`config.mk`:
```
export PLATFORM = ihp-sg13g2
export DESIGN_NAME = svc_vga_pix
export DESIGN_NICKNAME = d
export VERILOG_FILES = /design/src/rtl/svc_vga_pix.sv
export SDC_FILE = /design/constraint.sdc
export NUM_CORES = 1
export LEC_CHECK = 0
export BUFFER_PORTS_ARGS = -buffer_cell sg13g2_buf_2
export CAP_MARGIN = 10
export CORE_MARGIN = 17
export CORE_UTILIZATION = 40
export DETAILED_ROUTE_END_ITERATION = 8
export PLACE_DENSITY_LB_ADDON = 0.15
export SKIP_CTS_REPAIR_TIMING = 1
export SYNTH_ARGS = -nofsm -noshare
export SYNTH_HDL_FRONTEND = slang
export SYNTH_SLANG_ARGS = --single-unit
```
`constraint.sdc`:
```
create_clock -name clk -period 1.73 [get_ports clk]
set_input_delay 0.173 -clock clk [delete_from_list [all_inputs] [get_ports clk]]
set_output_delay 0.173 -clock clk [all_outputs]
set_load 0.05 [all_outputs]
```
`src/rtl/svc_vga_pix.sv`:
```
// VGA capture: registers hsync/vsync/RGB, locks onto the mode timing and emits a valid/ready pixel
// stream with x/y. Optional blanking colour check via `define SVC_VGA_PIX_BLANK_CHECK_EN.
module svc_vga_pix #(
  parameter int unsigned H_WIDTH     = 12,
  parameter int unsigned V_WIDTH     = 12,
  parameter int unsigned COLOR_WIDTH = 4
) (
  input  logic                   clk,
  input  logic                   rst_n,
  input  logic                   vga_hsync,
  input  logic                   vga_vsync,
  input  logic [COLOR_WIDTH-1:0] vga_red,
  input  logic [COLOR_WIDTH-1:0] vga_grn,
  input  logic [COLOR_WIDTH-1:0] vga_blu,
  input  logic [H_WIDTH-1:0]     h_visible,
  input  logic [H_WIDTH-1:0]     h_sync_start,
  input  logic [H_WIDTH-1:0]     h_sync_end,
  input  logic [H_WIDTH-1:0]     h_line_end,
  input  logic [V_WIDTH-1:0]     v_visible,
  input  logic [V_WIDTH-1:0]     v_sync_start,
  input  logic [V_WIDTH-1:0]     v_sync_end,
  input  logic [V_WIDTH-1:0]     v_frame_end,
  output logic                   m_pix_valid,
  output logic [COLOR_WIDTH-1:0] m_pix_red,
  output logic [COLOR_WIDTH-1:0] m_pix_grn,
  output logic [COLOR_WIDTH-1:0] m_pix_blu,
  output logic [H_WIDTH-1:0]     m_pix_x,
  output logic [V_WIDTH-1:0]     m_pix_y,
  input  logic                   m_pix_ready,
  output logic                   locked,
  output logic                   pix_error
);

  typedef enum logic [1:0] {
    StUnlocked = 2'd0,
    StAlign    = 2'd1,
    StLocked   = 2'd2
  } state_e;

  state_e state_q, state_d;

  logic                   hsync_q, vsync_q, hsync_prev_q, vsync_prev_q;
  logic [COLOR_WIDTH-1:0] red_q, grn_q, blu_q;
  logic [H_WIDTH-1:0]     h_cnt, h_base, h_next;
  logic [V_WIDTH-1:0]     v_cnt, v_base, v_next;

  logic                   pix_valid_q;
  logic [COLOR_WIDTH-1:0] pix_red_q, pix_grn_q, pix_blu_q;
  logic [H_WIDTH-1:0]     pix_x_q;
  logic [V_WIDTH-1:0]     pix_y_q;
  logic                   pix_error_q;

  logic vfall, hfall, hrise;
  logic hfall_bad, hrise_bad, vfall_bad;
  logic sync_err, blank_err, emit, accept, overflow;
  logic h_vis, v_vis;

  // vsync deassert position is not checked
  logic unused_timing;
  assign unused_timing = ^v_sync_end;

  // Stage 0: input capture plus previous sync levels for edge detection
  always_ff @(posedge clk) begin
    if (!rst_n) begin
      hsync_q      <= 1'b1;
      vsync_q      <= 1'b1;
      hsync_prev_q <= 1'b1;
      vsync_prev_q <= 1'b1;
      red_q        <= '0;
      grn_q        <= '0;
      blu_q        <= '0;
    end else begin
      hsync_q      <= vga_hsync;
      vsync_q      <= vga_vsync;
      hsync_prev_q <= hsync_q;
      vsync_prev_q <= vsync_q;
      red_q        <= vga_red;
      grn_q        <= vga_grn;
      blu_q        <= vga_blu;
    end
  end

  assign vfall = vsync_prev_q & ~vsync_q;
  assign hfall = hsync_prev_q & ~hsync_q;
  assign hrise = ~hsync_prev_q & hsync_q;

  assign hfall_bad = hfall && (h_cnt != h_sync_start);
  assign hrise_bad = hrise && (h_cnt != h_sync_end);
  assign vfall_bad = vfall && ((h_cnt != '0) || (v_cnt != v_sync_start));

  // The vfall sample is by definition at (0, v_sync_start); advance from there
  always_comb begin
    h_base = h_cnt;
    v_base = v_cnt;
    if (state_q == StUnlocked && vfall) begin
      h_base = '0;
      v_base = v_sync_start;
    end
    h_next = h_base + H_WIDTH'(1);
    v_next = v_base;
    if (h_base == h_line_end) begin
      h_next = '0;
      v_next = (v_base == v_frame_end) ? '0 : v_base + V_WIDTH'(1);
    end
  end

  always_ff @(posedge clk) begin
    if (!rst_n) begin
      h_cnt <= '0;
      v_cnt <= '0;
    end else begin
      h_cnt <= h_next;
      v_cnt <= v_next;
    end
  end

  always_comb begin
    state_d  = state_q;
    sync_err = 1'b0;
    unique case (state_q)
      StUnlocked: begin
        if (vfall) state_d = StAlign;
      end
      StAlign: begin
        if (hfall) begin
          if (hfall_bad) begin
            state_d  = StUnlocked;
            sync_err = 1'b1;
          end else begin
            state_d = StLocked;
          end
        end
      end
      StLocked: begin
        if (hfall_bad || hrise_bad || vfall_bad) begin
          state_d  = StUnlocked;
          sync_err = 1'b1;
        end
      end
      default: state_d = StUnlocked;
    endcase
  end

  always_ff @(posedge clk) begin
    if (!rst_n) state_q <= StUnlocked;
    else        state_q <= state_d;
  end

  assign h_vis    = h_cnt < h_visible;
  assign v_vis    = v_cnt < v_visible;
  assign emit     = (state_q == StLocked) && h_vis && v_vis;
  assign accept   = pix_valid_q && m_pix_ready;
  assign overflow = emit && pix_valid_q && !m_pix_ready;

`ifdef SVC_VGA_PIX_BLANK_CHECK_EN
  assign blank_err = (state_q == StLocked) && !(h_vis && v_vis) &&
                     ((red_q | grn_q | blu_q) != '0);
`else
  assign blank_err = 1'b0;
`endif

  // Single-entry output register; an overflowing pixel is dropped, held data kept
  always_ff @(posedge clk) begin
    if (!rst_n) begin
      pix_valid_q <= 1'b0;
      pix_red_q   <= '0;
      pix_grn_q   <= '0;
      pix_blu_q   <= '0;
      pix_x_q     <= '0;
      pix_y_q     <= '0;
      pix_error_q <= 1'b0;
    end else begin
      pix_error_q <= sync_err | overflow | blank_err;
      if (emit && !overflow) begin
        pix_valid_q <= 1'b1;
        pix_red_q   <= red_q;
        pix_grn_q   <= grn_q;
        pix_blu_q   <= blu_q;
        pix_x_q     <= h_cnt;
        pix_y_q     <= v_cnt;
      end else if (accept) begin
        pix_valid_q <= 1'b0;
      end
    end
  end

  assign m_pix_valid = pix_valid_q;
  assign m_pix_red   = pix_red_q;
  assign m_pix_grn   = pix_grn_q;
  assign m_pix_blu   = pix_blu_q;
  assign m_pix_x     = pix_x_q;
  assign m_pix_y     = pix_y_q;
  assign locked      = (state_q == StLocked);
  assign pix_error   = pix_error_q;

endmodule

```
; ---- Word level (Yosys, flattened, before mapping)
; Index checks and enable logic that the tools add are counted.
[totals]
register_bits = 80
inputBits = 113
output_inout_bits = 39
elab_cells = 74
[classes]
n_addsub = 2
magnitude_cmp = 2
n_eq_ne = 10
mux = 15
bitwise_logic = 8
n_reduce_logical = 20
[op_table]
columns = operator, n
row1 = 12-bit 2-to-1 mux, 4
row2 = 12-bit inequality test, 3
row3 = "12-bit by 1-bit adder with 12-bit output, second input constant", 2
row4 = 12-bit equality test, 2
row5 = 12-bit < comparator, 2
row6 = 12-bit nonzero test, 1
row7 = 1-bit logical AND, 10
row8 = 2-bit 2-to-1 mux, 4
row9 = 2-bit case mux with 3 select lines, 1
row10 = 1-bit 2-to-1 mux, 5
row11 = "2-bit inequality test, second input constant", 2
row12 = 1-bit NOT, 4
row13 = 1-bit AND, 3
row14 = 1-bit logical OR, 3
row15 = 3-bit AND reduction, 1
row16 = "2-bit by 1-bit equality test with 1-bit output, second input constant", 1
row17 = "2-bit equality test, second input constant", 1
row18 = 1-bit logical NOT, 2
row19 = 2-bit logical NOT, 1
row20 = "2-bit by 1-bit inequality test with 1-bit output, second input constant", 1
row21 = 1-bit case mux with 2 select lines, 1
row22 = 2-bit nonzero test, 1
row23 = 2-bit OR reduction, 1
row24 = 1-bit OR, 1

; ---- Depth between registers and ports, before layout
; Gate-level depths: netlist of the first run.
[logic_depth]
depth_word = 8
ltp_mapped = 12
mapped_depth_nobuf = 7

; ---- Worst setup path before layout of the first run
; No wires, ideal clock.
[synth_timing]
path_kind = register to register
startpoint = register state_q[1]
endpoint = register pix_x_q[11] (netlist: m_pix_x[11])
setup_ns = 0.122
arrival_time_ns = 1.552
required_time_ns = 1.608
path_slack_ns = 0.057
stages_incl_launch_ff = 8
path_buffers = 2
synth_period_minus_slack_ns = 1.673
path_cell_list = dfrbpq_1 nor2b_1 nand4_1 nor3_1 and4_1 buf_4 buf_4 mux2_1
[synth_via]
elab_chain_len = 7
[synth_lines]
columns = element, line
row1 = from (decl), 40  ; state_e state_q, state_d;
row2 = from (signal assigned), 145  ; if (!rst_n) state_q <= StUnlocked;
row3 = from (signal assigned), 146  ; else state_q <= state_d;
row4 = 2-bit equality test *, --
row5 = net locked, 30  ; output logic locked,
row6 = 1-bit logical AND * (2 in a row), 151  ; assign emit = (state_q == StLocked) && h_vis && v_vis;
row7 = 1-bit logical AND (2 in a row), 153  ; assign overflow = emit && pix_valid_q && !m_pix_ready;
row8 = 1-bit logical NOT, 174  ; if (emit && !overflow) begin
row9 = 1-bit logical AND *, 174
row10 = to (signal assigned), 179  ; pix_x_q <= h_cnt;
row11 = to (decl), 49  ; logic [H_WIDTH-1:0] pix_x_q;
; The timed path passes the listed nets; every way through them passes the cells marked *.
; A chain may end at the register's enable or synchronous reset.

; ---- Final worst setup path of the first run
[layout_timing]
startpoint = register state_q[1]
endpoint = register v_cnt[4]
[layout_via]
elab_chain_len = 6
elab_cells_between_ends = 9
classes_between = 1 x add/sub / 2 x eq/ne / 4 x mux / 2 x reduce/logical
[layout_lines]
columns = element, line
row1 = 2-bit logical NOT *, 95  ; if (state_q == StUnlocked && vfall) begin
row2 = 1-bit logical AND *, 95
row3 = 12-bit 2-to-1 mux, 95
row4 = 12-bit by 1-bit adder with 12-bit output or 12-bit equality test (tied branches), 103  ; v_next = (v_base == v_frame_end) ? '0 : v_base + V_WIDTH'(1);
row5 = 12-bit 2-to-1 mux, 103
row6 = 12-bit 2-to-1 mux *, 101  ; if (h_base == h_line_end) begin
row7 = to (signal assigned), 113  ; v_cnt <= v_next;
row8 = to (decl), 45  ; logic [V_WIDTH-1:0] v_cnt, v_base, v_next;
; Every way passes the cells marked *; elsewhere a longest branch is shown, timed or not.

==> run metrics, run 1 <==
XOR/XNOR Fraction of Synth Area=10.9%; Max Cap Violations=0; Metal4 wire length=843 um; Clock Sink Count=80; post-route ant nets=0; Clock Pin Slew Worst Setup and Hold Paths=0.03 ns; Worst Hold Launch=vga_grn[2]; pwr dens=384 mW/mm2; CTS tree=done; # diodes=0; CP max FO=6; Max Clk Rate=0.588 GHz; area delta synth->final=32.0%; Placer Congestion=0.511; Port Buffer Count=139; Setup Viol. Count Final=0; Ys Warns=1; deepest clock path buffer count=2; status=complete, but fails checks; Final Cycle Share=98.3%; largest net degree at the start of global routing=17; grt total ovfl=0; clk_skew=0.00964 ns; most common flop cell mapped by yosys=dfrbpq_1; drt wl/cell=25.1 um; HP Class=in -> reg; die footprint=0.0365 mm2; Slew Limit Fails=0; largest family of logic cells by synthesized area=simple AND/OR/NAND/NOR gates; DRC=0; Worst EP arrival=1.87 ns; cell with the most instances after synthesis=and2_1; failing checks=fanout limit; mux contribution to synthesized area=9.42%; min Tclk post-route=1.70 ns; GRT Util Overall=8.33%; Clk Latency, worst-skew pair=0.30 ns; Leakage=772 nW; Hold Path Cell Cnt=2; Max-slew headroom=88.6%; synth cell count leaders=89 x and2_1, 80 x dfrbpq_1, 61 x xnor2_1; Core ar.=0.0243 mm2; Detailed Route Iter0 Violations=338; Hold WS=0.0298 ns; slew at the pin with the worst max-slew slack=0.286 ns; Reg2Reg Setup Slack=0.03 ns; VDD IR max=8.87 mV; CP Class=reg -> reg; Synth area leaders=dfrbpq_1 40%, mux2_1 9.0%, xnor2_1 9.0%; initial antenna violation count=0; # Taps=0; worst flop-to-flop path startpoint=state_q[1]; CP endpoint kind=flip-flop; CTS Root Cell=buf_8; register area=0.00393 mm2; Die Ht=191 um; TritonCTS Buffers=17; share of post-route cells with drive strength above 1=23.0%; max-fanout violation count=1; mapped cell area=0.00986 mm2; sequential area share after synthesis=39.7%; Synth cell types=35; Post-Place Worst Slack=0.0147 ns; num rows=41; Initial Util=40.7%; RSZ-0062 raised after global routing=true; fin util=53.7%; Multi-input gate area=0.00547 mm2; drt total wl=22.9 mm; Max H-tree Level=4; Metal3 WL=9.79 mm; Synth Register Bits=80; Critical Path RT=1.90 ns; crit start category=flip-flop; fill count=1416; hold endpoint=grn_q[2]; first-pass GRT wire length=34.5 mm; final layout net count=1027; reg2reg path depth=10; I/O pins=152; Compound-Gate Fraction of Synth Area=5.90%; Syn Area/Cell=15.8 um2; DIE WIDTH=191 um; Synth area leader=dfrbpq_1; Metal2 wire length=12.2 mm; Reg2Reg Capture Point=v_cnt[4]; simple-gate area share of the yosys netlist=28.1%; vias=5062; final setup margin=0.0301 ns; Tot Pwr=5.00 mW; Vias/cell=5.55; share of the synthesized area in the top cell type=39.7%; vias in the first global route=5161; Mapped Cells=625; TritonRoute pass-1 iters=5; setup TNS=0 ns; count of final hold-check violations=0; Final HPWL DP=18.8 mm
-- cell type report --
class | instances | area share (%)
clock buffers | 17 | 5.76
tie cells | 80 | 4.46
repair buffers | 239 | 16.8
flip-flops and latches | 80 | 30.2
inverters | 18 | 0.753
multi-input cells | 478 | 42.0
-- kinds of logic after synthesis --
group / Yosys count
AND/OR/NAND/NOR: 295
other: 1
flip-flops: 80
XOR/XNOR: 74
AO/OA/AOI/OAI: 58
buffers and inverters: 66
multiplexers: 51
-- worst max-delay path, cell delays in order, from the launching register on --
cell and delay, ns:
dfrbpq_2 0.19, or2_1 0.12, nor2_2 0.15, buf_8 0.13, o21ai_1 0.07, a22oi_1 0.18, buf_2 0.15, buf_1 0.11
nand4_1 0.16, mux2_1 0.17, and4_1 0.16
-- state kept, by name, summed over array words and instances, names as in the netlist, 12 cells and up --
name and flops:
m_pix_y 12, m_pix_x 12, v_cnt 12, h_cnt 12
-- power by group --
part           internal, mW  switching [mW]
logic                 0.217           0.227
clock network          1.38           0.615
registers              2.54          0.0205
-- metrics by stage --
stage	area [um2]	std cells
floorplan	10400	704
global placement	11900	876
detailed placement	11900	876
CTS	12700	893
global route	13000	912
finish	13000	912
-- worst max path at each step --
stage                     startpoint     endpoint  slack, ns  depth (start not counted)
final                     state_q[1]     v_cnt[4]       0.03                         10
after global routing         vsync_q     v_cnt[1]      -0.05                         11
after CTS                    vsync_q    v_cnt[10]       0.02                          9
after detailed placement  state_q[1]    v_cnt[10]       0.01                          9
after global placement    state_q[1]     v_cnt[8]       0.08                          8
after floorplan           state_q[1]  m_pix_x[11]       0.06                          7
-- per-layer routing --
| metal | track usage, % | part of all wire, % | up-vias |
|---|---|---|---|
| Metal4 | 0.281 | 3.7 | 2 |
| Metal1 | - | - | 2680 |
| Metal3 | 13.1 | 43 | 131 |
| Metal2 | 20.8 | 53 | 2249 |
| Metal5 | 0 | 0.21 | - |
-- cell usage in the layout, fill, tap and decap left out, drive strengths merged, types with 8 or more instances in the layout --
| cell | instances |
|---|---|
| and4 | 8 |
| nor4 | 11 |
| a22oi | 9 |
| nand3 | 12 |
| nand2 | 20 |
| and3 | 13 |
| xor2 | 13 |
| buf | 254 |
| xnor2 | 61 |
| mux2 | 51 |
| and2 | 89 |
| nor2 | 47 |
| tiehi | 80 |
| nor3 | 14 |
| nand4 | 29 |
| dfrbpq | 80 |
| nor2b | 18 |
| nand2b | 24 |
| o21ai | 24 |
| inv | 18 |
| a21oi | 17 |
No activity file was read; power rests on OpenSTA's default activity.
==> inputs of run 2 (changes only) <==
--- a/config.mk
+++ b/config.mk
@@ -10,6 +10,7 @@
 export CORE_MARGIN = 17
 export CORE_UTILIZATION = 40
 export DETAILED_ROUTE_END_ITERATION = 8
+export GPL_TIMING_DRIVEN = 0
 export PLACE_DENSITY_LB_ADDON = 0.15
 export SKIP_CTS_REPAIR_TIMING = 1
 export SYNTH_ARGS = -nofsm -noshare
==> constraint.sdc (replaced) <==
create_clock -name clk -period 1.59 [get_ports clk]
set_input_delay 0.159 -clock clk [delete_from_list [all_inputs] [get_ports clk]]
set_output_delay 0.159 -clock clk [all_outputs]
set_load 0.05 [all_outputs]
==> run 2 against run 1 <==
The run ends with fanout limit, setup timing unresolved. Via count rose by 6.2%. Power rose by 11%. Global-route usage rose by 0.88 points. Sequential share of layout area fell by 2.6 points. Wire length rose by 15%. Critical path depth rose by 5. Die area did not move. Register-to-register slack got worse by 0.21 ns. Core utilization rose by 5.1 points. Cell count rose by 5.2%. Maximum frequency fell by 3.9%. Largest cell class unchanged.
==> run metrics, run 2 (synthesis results as in run 1) <==
HP Class=in -> reg; # Taps=0 (unchanged); VDD IR max=5.46 mV (-38%); Port Buffer Count=138 (-0.72%); vias=5378 (+6.2%); CP Class=reg -> reg; Clk Latency, worst-skew pair=0.30 ns (about the same); num rows=41 (unchanged); status=complete, but fails checks; max-fanout violation count=1 (unchanged); Reg2Reg Setup Slack=-0.18 ns (-0.21 ns); GRT Util Overall=9.21% (+0.88 points); Max Clk Rate=0.565 GHz (-3.9%); I/O pins=152 (unchanged); drt wl/cell=27.6 um (+9.7%); most frequent cells in the layout=150 x buf_2, 89 x and2_1, 80 x buf_1, 80 x tiehi, 71 x dfrbpq_1; Vias/cell=5.61 (+1.0%); Die Ht=191 um (unchanged); crit start category=flip-flop; leading cell type in the layout, fill and taps excluded=buf_2; Core ar.=0.0243 mm2 (unchanged); Placer Congestion=0.505 (-1.1%); Worst EP arrival=1.92 ns (+0.05 ns); TritonCTS Buffers=17 (unchanged); min Tclk post-route=1.77 ns (+0.0699 ns); count of final hold-check violations=0 (unchanged); TritonRoute pass-1 iters=5 (unchanged); Slew Limit Fails=0 (unchanged); Max-slew headroom=89.2% (+0.57 points); critical path's slowest cell=dfrbpq_2; Tot Pwr=5.55 mW (+11%); grt total ovfl=0 (unchanged); Detailed Route Iter0 Violations=290 (-14%); DIE WIDTH=191 um (unchanged); top cell family by delay on the critical path=buffers and inverters; slew at the pin with the worst max-slew slack=0.272 ns (-0.0142 ns); # diodes=0 (unchanged); area delta synth->final=44.5%; crit-path max cell delay=0.19 ns (about the same); CP max FO=8 (+2); die footprint=0.0365 mm2 (unchanged); deepest clock path buffer count=2 (unchanged); failing checks=fanout limit, setup timing; Max Cap Violations=0 (unchanged); Hold WS=0.0290 ns (-0.000771 ns); post-route ant nets=0 (unchanged); Clock Pin Slew Worst Setup and Hold Paths=0.03 ns (about the same); Leakage=733 nW (-5.0%); CTS tree=done; Final HPWL DP=20.6 mm (+9.9%); Clock Sink Count=80 (unchanged); worst path buffer plus inverter count=8 (+5); initial antenna violation count=0 (unchanged); clk_skew=0.00868 ns (-0.000960 ns); largest net degree at the start of global routing=17 (unchanged); RSZ-0062 raised after global routing=true; setup TNS=-5.76 ns (-5.76 ns); drt total wl=26.4 mm (+15%); CTS Root Cell=buf_8; Post-Place Worst Slack=-0.866 ns (-0.881 ns); top sig layer=Metal5; final layout net count=1074 (+4.6%); Setup Viol. Count Final=56 (+56); final setup margin=-0.180 ns (-0.210 ns); Initial Util=40.7% (unchanged); first-pass GRT wire length=37.5 mm (+8.6%); vias in the first global route=5146 (-0.29%); Max H-tree Level=4 (unchanged); pwr dens=389 mW/mm2 (+1.3%); Critical Path RT=1.74 ns (-0.16 ns); cells along the critical path=or2_1 > buf_8 > nor2_2 > buf_8 > buf_16 > buf_16 > o21ai_1 > a22oi_1 > buf_2 > buf_8 > and4_1 > buf_2 > buf_8 > a21oi_2 > nor4_2; Metal3 WL=10.9 mm (+11%); share of post-route cells with drive strength above 1=26.4% (+3.4 points); CP endpoint kind=flip-flop; Final Cycle Share=111% (+13 points); Metal4 wire length=1.33 mm (+58%); Metal2 wire length=14.2 mm (+16%); DRC=0 (unchanged); Most common cell on crit path=buf_8; fill count=1329 (-6.1%)
-- run 2: changes by cell type in the layout (fill, tap and decap cells not counted), moves of 6 or more --
| cell | before | now |
|---|---|---|
| dlygate4sd3_1 | 2 | 12 |
| buf_16 | 16 | 28 |
| nor2_1 | 45 | 36 |
| buf_1 | 70 | 80 |
| buf_8 | 9 | 26 |
| nor2_2 | 2 | 11 |
| buf_2 | 156 | 150 |
-- run 2: cell type report --
class / count / area, um2 / share of cell area (%)
Multi-Input combinational cell: 478 / 5500 / 38.6
Sequential cell: 80 / 3940 / 27.6
Timing Repair Buffer: 245 / 2800 / 19.6
Clock buffer: 17 / 749 / 5.26
Tie cell: 80 / 581 / 4.08
Buffer: 41 / 577 / 4.05
Inverter: 18 / 105 / 0.739
-- run 2: stage by stage --
| step | util, % | cell area [um2] | instances |
|---|---|---|---|
| 3_5_place_dp | 49.2 | 11900 | 876 |
| 6_report | 58.7 | 14200 | 959 |
| 3_3_place_gp | 48.2 | 11700 | 842 |
| 5_1_grt | 58.7 | 14200 | 959 |
| 4_1_cts | 52.3 | 12700 | 893 |
| 2_1_floorplan | - | 10400 | 704 |
-- run 2: final timing paths --
check                  start            to  cells past startpoint
setup / recovery  state_q[1]      v_cnt[6]                     15
hold reg to reg      vsync_q  vsync_prev_q                      1
setup reg to reg  state_q[1]      v_cnt[6]                     15
hold / removal     vga_vsync       vsync_q                      2
-- run 2: layer usage --
| metal | up-vias | track usage (%) |
|---|---|---|
| Metal3 | 198 | 13.9 |
| Metal5 | - | 0 |
| Metal4 | 2 | 0.281 |
| Metal2 | 2406 | 23.8 |
| Metal1 | 2772 | - |
-- run 2: power by group --
| group | internal (mW) | switching, mW |
|---|---|---|
| combinational | 0.310 | 0.284 |
| clock | 1.50 | 0.661 |
| sequential | 2.77 | 0.0207 |
| total | 4.58 | 0.966 |
==> inputs of run 3 (changes only) <==
--- a/config.mk
+++ b/config.mk
@@ -5,7 +5,7 @@
 export SDC_FILE = /design/constraint.sdc
 export NUM_CORES = 1
 export LEC_CHECK = 0
-export BUFFER_PORTS_ARGS = -buffer_cell sg13g2_buf_2
+export BUFFER_PORTS_ARGS = -buffer_cell sg13g2_buf_1
 export CAP_MARGIN = 10
 export CORE_MARGIN = 17
 export CORE_UTILIZATION = 40
==> run 3 against run 2 <==
The flow still finishes with violations (fanout limit, setup timing). Cell count rose by 0.42%. Worst setup slack got worse by 0.011 ns. Die area did not move. Non-clock buffer count rose by 4. Register-to-register slack barely moved. Count of clock-buffer cells in the layout did not move. Maximum frequency fell by 0.62%.
==> run metrics, run 3 (synthesis results as in run 1) <==
clk_skew=0.00845 ns (-0.000235 ns); area delta synth->final=40.6%; failing checks=fanout limit, setup timing; Worst Hold Launch=vga_red[3]; drt total wl=26.3 mm (-0.43%); CP endpoint kind=flip-flop; deepest clock path buffer count=2 (unchanged); Max Cap Violations=0 (unchanged); sequential power share=50.7% (+0.5 points); leading cell type in the layout, fill and taps excluded=buf_1; reg2reg path depth=14 (-1); cells along the critical path=or2_2 > nor2_2 > buf_8 > buf_16 > buf_16 > o21ai_1 > a22oi_1 > buf_2 > buf_8 > and4_1 > buf_8 > buf_16 > a21oi_2 > nor4_2; Int Power=4.55 mW (-0.69%); share of post-route cells with drive strength above 1=11.9% (-14 points); RSZ-0062 raised after global routing=true; Comb power frac=10.1% (-0.6 points); CP Class=reg -> reg; I/O pins=152 (unchanged); vias in the first global route=5364 (+4.2%); top cell family by delay on the critical path=buffers and inverters; crit-path max cell delay=0.19 ns (about the same); worst flop-to-flop path startpoint=state_q[1]; Leakage=740 nW (+0.92%); Clock Pin Slew Worst Setup and Hold Paths=0.03 ns (about the same); Sw Pwr=0.960 mW (-0.65%); Initial Util=40.7% (unchanged); fill count=1358 (+2.2%); min Tclk post-route=1.78 ns (+0.0110 ns); Sw Share=17.4% (about the same); setup TNS=-4.76 ns (+0.998 ns); Core ar.=0.0243 mm2 (unchanged); GRT Util Overall=9.27% (+0.059 points); hold endpoint=red_q[3]; VDD IR max=5.66 mV (+3.6%); CP max FO=8 (unchanged); Detailed Route Iter0 Violations=330 (+14%); first-pass GRT wire length=38.1 mm (+1.6%); clock power share=39.2% (+0.2 points); drt wl/cell=27.3 um (-0.85%); pwr dens=397 mW/mm2 (+2.1%); Tot Pwr=5.51 mW (-0.69%); # Taps=0 (unchanged); post-route ant nets=0 (unchanged); Worst EP arrival=1.93 ns (about the same); Max-slew headroom=89.2% (about the same); max-fanout violation count=1 (unchanged); Clock Sink Count=80 (unchanged); Critical Path RT=1.74 ns (about the same); DRC=0 (unchanged); die footprint=0.0365 mm2 (unchanged); TritonCTS Buffers=17 (unchanged); initial antenna violation count=0 (unchanged); fin util=57.2% (-1.6 points); largest net degree at the start of global routing=17 (unchanged); num rows=41 (unchanged); Slew Limit Fails=0 (unchanged); Reg2Reg Setup Slack=-0.19 ns (about the same); Hold Path Cell Cnt=2 (unchanged); CTS tree=done; final setup margin=-0.191 ns (-0.0110 ns); grt total ovfl=0 (unchanged); count of final hold-check violations=0 (unchanged); status=complete, but fails checks; TritonRoute pass-1 iters=5 (unchanged); Vias/cell=5.61 (+0.12%); Setup Viol. Count Final=47 (-16%); DIE WIDTH=191 um (unchanged); crit start category=flip-flop; critical path's slowest cell=dfrbpq_2; worst path buffer plus inverter count=7 (-1); CTS Root Cell=buf_8; slew at the pin with the worst max-slew slack=0.272 ns (-0.000239 ns); HP Class=in -> reg; vias=5407 (+0.54%); Port Buffer Count=138 (unchanged); Reg2Reg Capture Point=v_cnt[6]; Die Ht=191 um (unchanged); Placer Congestion=0.508 (+0.55%); Max Clk Rate=0.562 GHz (-0.62%); Max H-tree Level=4 (unchanged); Clk Latency, worst-skew pair=0.30 ns (about the same); # diodes=0 (unchanged); Final Cycle Share=112% (+0.69 points); most frequent cells in the layout=229 x buf_1, 88 x and2_1, 80 x tiehi; final layout net count=1078 (+0.37%); Final HPWL DP=20.4 mm (-0.99%)
==> run 3: cell count changes in the layout (fill, tap and decap cells not counted), moves of 3 or more <==
| cell | delta |
|---|---|
| dlygate4sd3_1 | -3 |
| buf_16 | -3 |
| nor3_1 | -3 |
| buf_8 | -3 |
| nor3_2 | +3 |
| dfrbpq_2 | +3 |
| dfrbpq_1 | -3 |
| a21oi_1 | -3 |
| buf_1 | +149 |
| nor2_1 | +8 |
| buf_2 | -135 |
| nor2_2 | -8 |
| a21oi_2 | +3 |
==> run 3: how the worst max path moves through the flow <==
stage                    start  slack [ns]  cells after the start      endpoint
floorplan             v_cnt[1]        0.03                     10   m_pix_x[11]
global placement    state_q[1]       -0.32                     10      v_cnt[2]
detailed placement    v_cnt[3]       -0.88                     13  m_pix_blu[3]
CTS                   v_cnt[3]       -0.90                     13    m_pix_y[8]
global route        state_q[0]       -0.25                     14      v_cnt[6]
finish              state_q[1]       -0.19                     14      v_cnt[6]
==> run 3: final cells by class <==
cell class | instances | area, um2 | share of cell area (%)
multi-input combinational | 478 | 5530 | 39.9
tie | 80 | 581 | 4.19
sequential | 80 | 3940 | 28.4
inverter | 18 | 105 | 0.759
clock buffer | 17 | 749 | 5.41
timing repair buffer | 248 | 2370 | 17.1
buffer | 42 | 586 | 4.23
==> run 3: per-layer routing <==
layer	GRT usage, %	routed length [um]
Metal2	23.7	13900
Metal3	14.1	10800
Metal4	0.391	1630
Metal5	0	0
==> run 3: metrics by stage <==
stage / instances / cell area, um2 / setup slack [ns] / hold slack (ns)
global placement: 842 / 11400 / -0.321 / 0.302
finish: 963 / 13900 / -0.191 / 0.0237
CTS: 893 / 12400 / -0.905 / -0.0149
global route: 963 / 13900 / -0.250 / 0.0123
floorplan: 704 / 10400 / 0.0276 / 0.250
detailed placement: 876 / 11700 / -0.884 / 0.306
==> run 3: power groups by stage <==
stage | Sequential, mW | Clock (mW) | Combinational [mW]
final | 2.79 | 2.16 | 0.556
after global routing | 2.79 | 2.27 | 0.611
after CTS | 2.78 | 2.20 | 0.456
after detailed placement | 2.80 | 0 | 0.454
after global placement | 2.80 | 0 | 0.423
after floorplan | 2.80 | 0 | 0.286
